[src/rtl/rv_register_file_pkg.sv]
// Shared constants and types for the RV32I integer register file (package rf_pkg).
package rf_pkg;
  localparam int          REG_COUNT        = 32;
  localparam logic [4:0]  REG_ZERO         = 5'd0;
  localparam logic [4:0]  REG_SP           = 5'd2;
  localparam logic [31:0] SP_RESET_DEFAULT = 32'h0110_0000;

  typedef logic [4:0]  reg_idx_t;
  typedef logic [31:0] reg_data_t;
endpackage

[src/rtl/rv_register_file_if.sv]
// Register-file access bundle: two read ports and one writeback port.
interface rv_register_file_if #(
  parameter int DWIDTH = 32,
  parameter int AWIDTH = 5
);
  logic [AWIDTH-1:0] rs1_i;
  logic [AWIDTH-1:0] rs2_i;
  logic [AWIDTH-1:0] rd_i;
  logic [DWIDTH-1:0] datawb_i;
  logic              regwren_i;
  logic [DWIDTH-1:0] rs1data_o;
  logic [DWIDTH-1:0] rs2data_o;

  modport master (
    output rs1_i, rs2_i, rd_i, datawb_i, regwren_i,
    input  rs1data_o, rs2data_o
  );

  modport slave (
    input  rs1_i, rs2_i, rd_i, datawb_i, regwren_i,
    output rs1data_o, rs2data_o
  );
endinterface

[src/rtl/rv_register_file_read_port.sv]
// One combinational read port: index select, x0 masking and optional writeback bypass.
// Bypass is compiled in when WB_BYPASS_EN is defined.
module rf_read_port
  import rf_pkg::*;
#(
  parameter int DWIDTH = 32,
  parameter int AWIDTH = 5
) (
  input  logic [AWIDTH-1:0] idx_i,
  input  logic [DWIDTH-1:0] regs_i [2**AWIDTH],
  input  logic              wr_en_i,
  input  logic [AWIDTH-1:0] wr_idx_i,
  input  logic [DWIDTH-1:0] wr_data_i,
  output logic [DWIDTH-1:0] data_o
);
  localparam logic [AWIDTH-1:0] IDX_ZERO = AWIDTH'(REG_ZERO);

`ifdef WB_BYPASS_EN
  always_comb begin
    data_o = regs_i[idx_i];
    if (wr_en_i && (wr_idx_i != IDX_ZERO) && (wr_idx_i == idx_i)) begin
      data_o = wr_data_i;
    end
    if (idx_i == IDX_ZERO) begin
      data_o = '0;
    end
  end
`else
  // Write-side inputs only matter when the bypass is built in.
  logic unused_wr;
  assign unused_wr = ^{wr_en_i, wr_idx_i, wr_data_i};

  always_comb begin
    data_o = regs_i[idx_i];
    if (idx_i == IDX_ZERO) begin
      data_o = '0;
    end
  end
`endif
endmodule

[src/rtl/rv_register_file.sv]
// RV32I 32 x 32-bit GPR file: two combinational reads, one synchronous write, x0 tied to zero.
// Optional same-cycle write-through on the read ports with WB_BYPASS_EN.
module rv_register_file
  import rf_pkg::*;
#(
  parameter int                 DWIDTH   = 32,
  parameter int                 AWIDTH   = 5,
  parameter logic [DWIDTH-1:0]  SP_RESET = DWIDTH'(SP_RESET_DEFAULT)
) (
  input logic             clk,
  input logic             rst,
  rv_register_file_if.slave rf
);
  localparam int                NREGS    = 2**AWIDTH;
  localparam logic [AWIDTH-1:0] IDX_ZERO = AWIDTH'(REG_ZERO);

  logic [DWIDTH-1:0] regs_q [NREGS];
  logic [DWIDTH-1:0] regs_d [NREGS];

  always_comb begin
    regs_d = regs_q;
    if (rf.regwren_i && (rf.rd_i != IDX_ZERO)) begin
      regs_d[rf.rd_i] = rf.datawb_i;
    end
  end

  // Reset takes priority over any write presented in the same cycle.
  always_ff @(posedge clk) begin
    if (rst) begin
      for (int i = 0; i < NREGS; i++) begin
        regs_q[i] <= (i == int'(REG_SP)) ? SP_RESET : '0;
      end
    end else begin
      regs_q <= regs_d;
    end
  end

  rf_read_port #(.DWIDTH(DWIDTH), .AWIDTH(AWIDTH)) u_rd1 (
    .idx_i     (rf.rs1_i),
    .regs_i    (regs_q),
    .wr_en_i   (rf.regwren_i),
    .wr_idx_i  (rf.rd_i),
    .wr_data_i (rf.datawb_i),
    .data_o    (rf.rs1data_o)
  );

  rf_read_port #(.DWIDTH(DWIDTH), .AWIDTH(AWIDTH)) u_rd2 (
    .idx_i     (rf.rs2_i),
    .regs_i    (regs_q),
    .wr_en_i   (rf.regwren_i),
    .wr_idx_i  (rf.rd_i),
    .wr_data_i (rf.datawb_i),
    .data_o    (rf.rs2data_o)
  );
endmodule

[src/flat_wrapper.sv]
// flat-port wrapper written by rule: the top's interface ports become plain ports
module rv_register_file_flat import rf_pkg::*;
#(
  parameter int                 DWIDTH   = 32,
  parameter int                 AWIDTH   = 5,
  parameter logic [DWIDTH-1:0]  SP_RESET = DWIDTH'(SP_RESET_DEFAULT)
)
  (clk, rst, rf_rs1_i, rf_rs2_i, rf_rd_i, rf_datawb_i, rf_regwren_i, rf_rs1data_o, rf_rs2data_o);
  rv_register_file_if #(.DWIDTH(DWIDTH), .AWIDTH(AWIDTH)) rf_i ();
  input logic clk;
  input logic rst;
  input wire logic [$bits(rf_i.rs1_i)-1:0] rf_rs1_i;
  input wire logic [$bits(rf_i.rs2_i)-1:0] rf_rs2_i;
  input wire logic [$bits(rf_i.rd_i)-1:0] rf_rd_i;
  input wire logic [$bits(rf_i.datawb_i)-1:0] rf_datawb_i;
  input wire logic [$bits(rf_i.regwren_i)-1:0] rf_regwren_i;
  output wire logic [$bits(rf_i.rs1data_o)-1:0] rf_rs1data_o;
  output wire logic [$bits(rf_i.rs2data_o)-1:0] rf_rs2data_o;
  assign rf_i.rs1_i = rf_rs1_i;
  assign rf_i.rs2_i = rf_rs2_i;
  assign rf_i.rd_i = rf_rd_i;
  assign rf_i.datawb_i = rf_datawb_i;
  assign rf_i.regwren_i = rf_regwren_i;
  assign rf_rs1data_o = rf_i.rs1data_o;
  assign rf_rs2data_o = rf_i.rs2data_o;
  rv_register_file #(.DWIDTH(DWIDTH), .AWIDTH(AWIDTH), .SP_RESET(SP_RESET)) u_core (.clk(clk), .rst(rst), .rf(rf_i));
endmodule
[config.mk]
export PLATFORM = ihp-sg13g2
export DESIGN_NAME = rv_register_file_flat
export DESIGN_NICKNAME = d
export VERILOG_FILES = /design/src/rtl/rv_register_file_pkg.sv /design/src/rtl/rv_register_file_if.sv /design/src/rtl/rv_register_file_read_port.sv /design/src/rtl/rv_register_file.sv /design/src/flat_wrapper.sv
export SDC_FILE = /design/constraint.sdc
export NUM_CORES = 2
export LEC_CHECK = 0
export ABC_CLOCK_PERIOD_IN_PS = 1200
export BUFFER_PORTS_ARGS = -buffer_cell sg13g2_buf_4
export CAP_MARGIN = 10
export CORE_ASPECT_RATIO = 0.8
export CORE_MARGIN = 20
export CORE_UTILIZATION = 45
export CTS_CLUSTER_SIZE = 4
export DETAILED_ROUTE_END_ITERATION = 8
export GPL_TIMING_DRIVEN = 0
export PLACE_DENSITY = 0.62
export SYNTH_ARGS = -nofsm -noshare
export SYNTH_HDL_FRONTEND = slang
export SYNTH_HIERARCHICAL = 1
export SYNTH_SLANG_ARGS = --single-unit
[constraint.sdc]
create_clock -name clk -period 1.2 [get_ports clk]
set_clock_uncertainty 0.15 [all_clocks]
set_input_delay 0 -clock clk [delete_from_list [all_inputs] [get_ports clk]]
set_output_delay 0 -clock clk [all_outputs]
set_load 0.005 [all_outputs]
Word level (Yosys, flattened, before mapping):

Cells that the tools add are included.

* flip-flop bits (word level): 1024
* output and inout bits: 64
* bits of input ports: 50
* word-level logic and storage cells: 55

* mux-type cells: 11
* $lt $le $gt $ge: 4
* bitwise logic cells: 3
* reductions and logical operators: 5

Operators with widths (number)
* 1024-bit bitwise mux: 1
* 32-bit binary-select mux with 5-bit select: 2
* 32-bit 2-to-1 mux: 7
* 32-bit demux with 5-bit select: 1
* 6-bit >= comparator (second input constant): 3
* 5-bit inverter with 6-bit output: 3
* 5-bit zero test: 2
* 6-bit by 1-bit < comparator with 1-bit output (second input constant): 1
* 5-bit nonzero test: 1
* 1-bit logical AND: 2

Depth between registers and ports, before layout:

* word-level depth: 6
* gate-level depth with buffers: 9
* mapped depth without buffers: 5

Cells and area by module:

Netlist, hierarchy kept.

Modules (own cells, without submodules)
* rv_register_file: cells each 3433, times used 1, seq. area each 48596.9 sq um, area an instance 83124.9 sq um
* rf_read_port: cells each 940, times used 2, seq. area each 0.0 sq um, area an instance 16301.8 sq um

Worst setup path before layout:

Ideal clock, no wire load.

* path type: input to register
* start point: input port rf_rd_i[3]
* end point: register u_core/regs_q[961] in the netlist's numbering
* data required time: 0.928 ns
* setup slack: 0.268 ns
* cell stages on the path: 7
* arrival time: 0.660 ns
* library setup time: 0.122 ns
* path buffers: 4
* cells stage by stage: buf_16 > nor2_2 > buf_4 > and3_1 > buf_4 > buf_8 > mux2_1

* cells in the longest elaborated chain, start to end: 6
* elaborated cells on any way between the ends: 9
* those cells by class: order compare (2); mux (3); bitwise (1); reduce/logical (3)

RTL lines
* start, declared: RTL line flat_wrapper.sv:14 `input wire logic [$bits(rf_i.rd_i)-1:0] rf_rd_i;`
* 5-bit inverter with 6-bit output (implied by the code): RTL line rv_register_file.sv:23 `regs_d[rf.rd_i] = rf.datawb_i;`
* 6-bit >= comparator (implied by the code) or 6-bit by 1-bit < comparator with 1-bit output (tied branches): RTL line rv_register_file.sv:23
* 1-bit logical AND (implied by the code): RTL line rv_register_file.sv:23
* 32-bit 2-to-1 mux (implied by the code): RTL line rv_register_file.sv:23
* 32-bit demux with 5-bit select: RTL line rv_register_file.sv:23
* 1024-bit bitwise mux: RTL line rv_register_file.sv:23
* end signal, assigned by index: RTL line rv_register_file.sv:31 `regs_q[i] <= (i == int'(REG_SP)) ? SP_RESET : '0;`
* end signal, assigned: RTL line rv_register_file.sv:34 `regs_q <= regs_d;`
* end, declared: RTL line rv_register_file.sv:17 `logic [DWIDTH-1:0] regs_q [NREGS];`

Several ways; a longest one is shown, not always the timed one.
A chain may end at the register's enable or synchronous reset.

Worst setup path in the final report:

* start point: input port rf_rs2_i[0]
* end point: output port rf_rs2data_o[5]

* cells in the longest elaborated chain, start to end: 5
* elaborated cells on any way between the ends: 6
* those cells by class: mux (4); bitwise (1); reduce/logical (1)

RTL lines
* start, declared: RTL line flat_wrapper.sv:13 `input wire logic [$bits(rf_i.rs2_i)-1:0] rf_rs2_i;`
* 5-bit inverter with 6-bit output (implied by the code): RTL line rv_register_file_read_port.sv:34 `data_o = regs_i[idx_i];`
* 32-bit binary-select mux with 5-bit select: RTL line rv_register_file_read_port.sv:34
* 32-bit 2-to-1 mux (implied by the code) (2 in series): RTL line rv_register_file_read_port.sv:34
* 32-bit 2-to-1 mux *: RTL line rv_register_file_read_port.sv:35 `if (idx_i == IDX_ZERO) begin`
* end, declared: RTL line flat_wrapper.sv:18 `output wire logic [$bits(rf_i.rs2data_o)-1:0] rf_rs2data_o;`

Every way passes the cells marked *; elsewhere a longest branch is shown, timed or not. The select of a mux whose other input is x is not followed.

==> results.ini <==
[final_layout]
drive_gt1_frac = 0.2199
final_nets = 7475
largest_reg_flops = 992
layout.cells.non_filler = 7435
fillers = 12470
finalInstanceArea_sq_um = 149400
regMostFlops = u_core/regs_q
seq_area_sq_um = 48820
areaGrowthSynthToFinish_pct = 29.13
reg_top3 = u_core/regs_q: 992 flops
utilization = 0.5865
multi_input_area_sq_um = 55400

[clock_network]
numCtsBuffers = 329
clockRootBuffer = buf_16
clk-insertion-delay-late_ns = 0.44
clockBufferDepth = 4
clkSinkCount = 992
tritoncts = done
h-tree-depth = 6
cts.clk_slew.worst_paths_ns = 0.02

[job]
drv_cap = 0

[status]
outcome = complete, but fails checks
violations = negative hold slack, max-fanout violations, negative setup slack

[yosys]
syn_inst = 5313
ys_ff_latch = 992
ys_types = 33
ys.warnings.count = 6
yosysSeqAreaShare = 0.4199
synthTopCellsByCount = mux2_1 (1222), nor2b_1 (1112), dfrbpq_1 (992)
yosysTopAreaCellShare = 0.4199
synth_area_leader_cell = dfrbpq_1
synth.most_common_cell = mux2_1
synthFlopType = dfrbpq_1
postSynthAreaPerCell_sq_um = 21.78
synth_area_sq_um = 115700
synthTopCellsByArea = dfrbpq_1 (42%), mux2_1 (19%), mux4_1 (11%)

[critical_path]
crit_buf_inv = 6
startpoint_type = primary input
worst-path-max-fanout = 8
end_kind = output pin
crit_chain = buf_8 -> inv_4 -> buf_4 -> nor2_1 -> buf_8 -> buf_2 -> a221oi_1 -> o21ai_1 -> a221oi_1 -> buf_4
critical_path_depth = 10
slowest_stage = a221oi_1
crit_family = compound AO/OA/AOI/OAI gates
max_stage_delay_ns = 0.61
worstSetupPathType = primary input to output pin
crit_required_ns = 1.05
crit_arrival_ns = 2.17
r2r_cells = 2

[sta]
drv_fanout = 1
setup_slack_ns = -1.116
finalSetupViolCount = 923
period_needed_ns = 2.316
max_freq_ghz = 0.4317
hold_viol = 9
period_share = 1.930
max_slew_margin = 0.7260
rsz0062_at_grt = yes
drv_slew = 0
worst_slew_pin_slew_ns = 0.6870
holdWs_ns = -0.04197
tns_ns = -282.42

[floorplan]
coreArea_sq_um = 254800
rows = 119
die_x_microns = 607.0
dieArea_sq_um = 299600
io_pins = 114
n_tap_cell = 0
initial_utilization = 0.4542
chipHeight_microns = 493.6

[power_and_ir_drop]
p_sw_frac = 0.1941
internal-power_mw = 89.97
p_seq_frac = 0.406
p_clk_frac = 0.504
p_per_area_nw_per_um2 = 747.1
total_power_mw = 111.6
peakVddDrop_uv = 13710
power.leakage_nw = 7976
comb_power_share = 0.090
power_switching_mw = 21.67

[placement]
dp_hpwl_mm = 394.4
io_buffer_count = 102
post-place-cells = 7007
gp_congestion = 0.5995
place_ws_ns = -2.398
post_dp_cell_area_sq_um = 128800

[global_route]
grt_antenna_before_repair = 4
grtUsageTotal = 0.2020
grt_overflow = 0
grt_pass1_wl_mm = 610.3
grt_max_degree = 17
grt_pass1_vias = 51490

[detailed_routing]
drcViolationCount = 0
vias = 54530
first_iter_violations = 6306
via_per_inst = 7.335
drt-total-wl_mm = 485.6
ant_nets = 0
firstDrtPassIters = 6
wire_per_inst_microns = 65.31

[worst_hold_path]
hp-class = primary input to register
hold_depth = 6

## cells in the final DEF (no fill, tap or decap), types with 11 or more instances in the layout
master	synthesis	layout
a221oi_1	174	174
nor2_2	10	12
dfrbpq_2	0	124
nor2_1	44	42
nor2b_1	1112	1093
mux2_2	0	11
a21oi_2	0	21
nand4_1	12	12
nand2_1	48	35
buf_2	193	319
nand2b_1	144	144
nand3_1	46	46
buf_8	123	243
buf_16	108	462
mux4_1	330	330
o21ai_1	264	264
a22oi_1	32	32
tiehi	1	992
tielo	1	64
buf_4	131	369
dlygate4sd3_1	0	39
buf_1	71	258
nor2b_2	7	26
nand2_2	14	27
mux2_1	1222	1211
dfrbpq_1	992	868
a21oi_1	190	169
## kinds of logic after synthesis
| kind of cell | Yosys count | share of synthesized area |
|---|---|---|
| and+or+nand+nor | 1473 | 0.1152 |
| other | 2 | 0.0001254 |
| buffers and inverters | 634 | 0.1041 |
| DFF | 992 | 0.4199 |
| muxes | 1552 | 0.3002 |
| AOI/OAI and AO/OA | 660 | 0.06041 |
## worst paths after layout
kind | startpoint | end | slack [ns]
worst min-delay path | rf_rd_i[0] | u_core/regs_q[32] | -0.04
worst min register to register | u_core/regs_q[209] | u_core/regs_q[209] | 0.24
worst max-delay path | rf_rs2_i[0] | rf_rs2data_o[5] | -1.12
worst max register to register | u_core/regs_q[46] | u_core/regs_q[46] | 0.41
## power by group through the flow
stage / sequential, mW / combinational (mW) / clock, mW
after floorplan: 45.5 / 4.67 / 0
after global placement: 45.6 / 7.90 / 0
after detailed placement: 45.6 / 8.89 / 0
after CTS: 45.3 / 9.39 / 55.7
after global routing: 45.3 / 10.0 / 57.4
final: 45.3 / 10.1 / 56.3
## final cells by class
class	count	area share
timing repair buffer	727	0.06384
multi-input combinational	3685	0.3707
buffer	626	0.08446
sequential	992	0.3267
clock buffer	337	0.1023
tie	1056	0.05129
antenna	4	0.0001457
inverter	8	0.0005342
## worst reg2reg max path: cells and delay by family, from the launching register on
| family | cells | stage delay, ns |
|---|---|---|
| flip-flops | 1 | 0.21 |
| AND/OR/NAND/NOR | 1 | 0.17 |
| multiplexers | 1 | 0.14 |
## repair_timing
item,CTS,global route
pin swaps,128,82
resized for setup,715,291
gates cloned,0,0
setup endpoints to repair,1007,1051
hold buffers,42,5
setup buffers,26,19
endpoints found under the hold margin,409,211
## metal layers
layer | share of wire | GRT usage | vias to the layer above | wire length [microns]
Metal5 | 0.050 | 0.03078 | - | 24160
Metal4 | 0.10 | 0.04330 | 865 | 48610
Metal3 | 0.48 | 0.3611 | 4148 | 233700
Metal2 | 0.37 | 0.3735 | 26070 | 179200
Metal1 | - | - | 23450 | -
(Power assumes the default switching activity.)
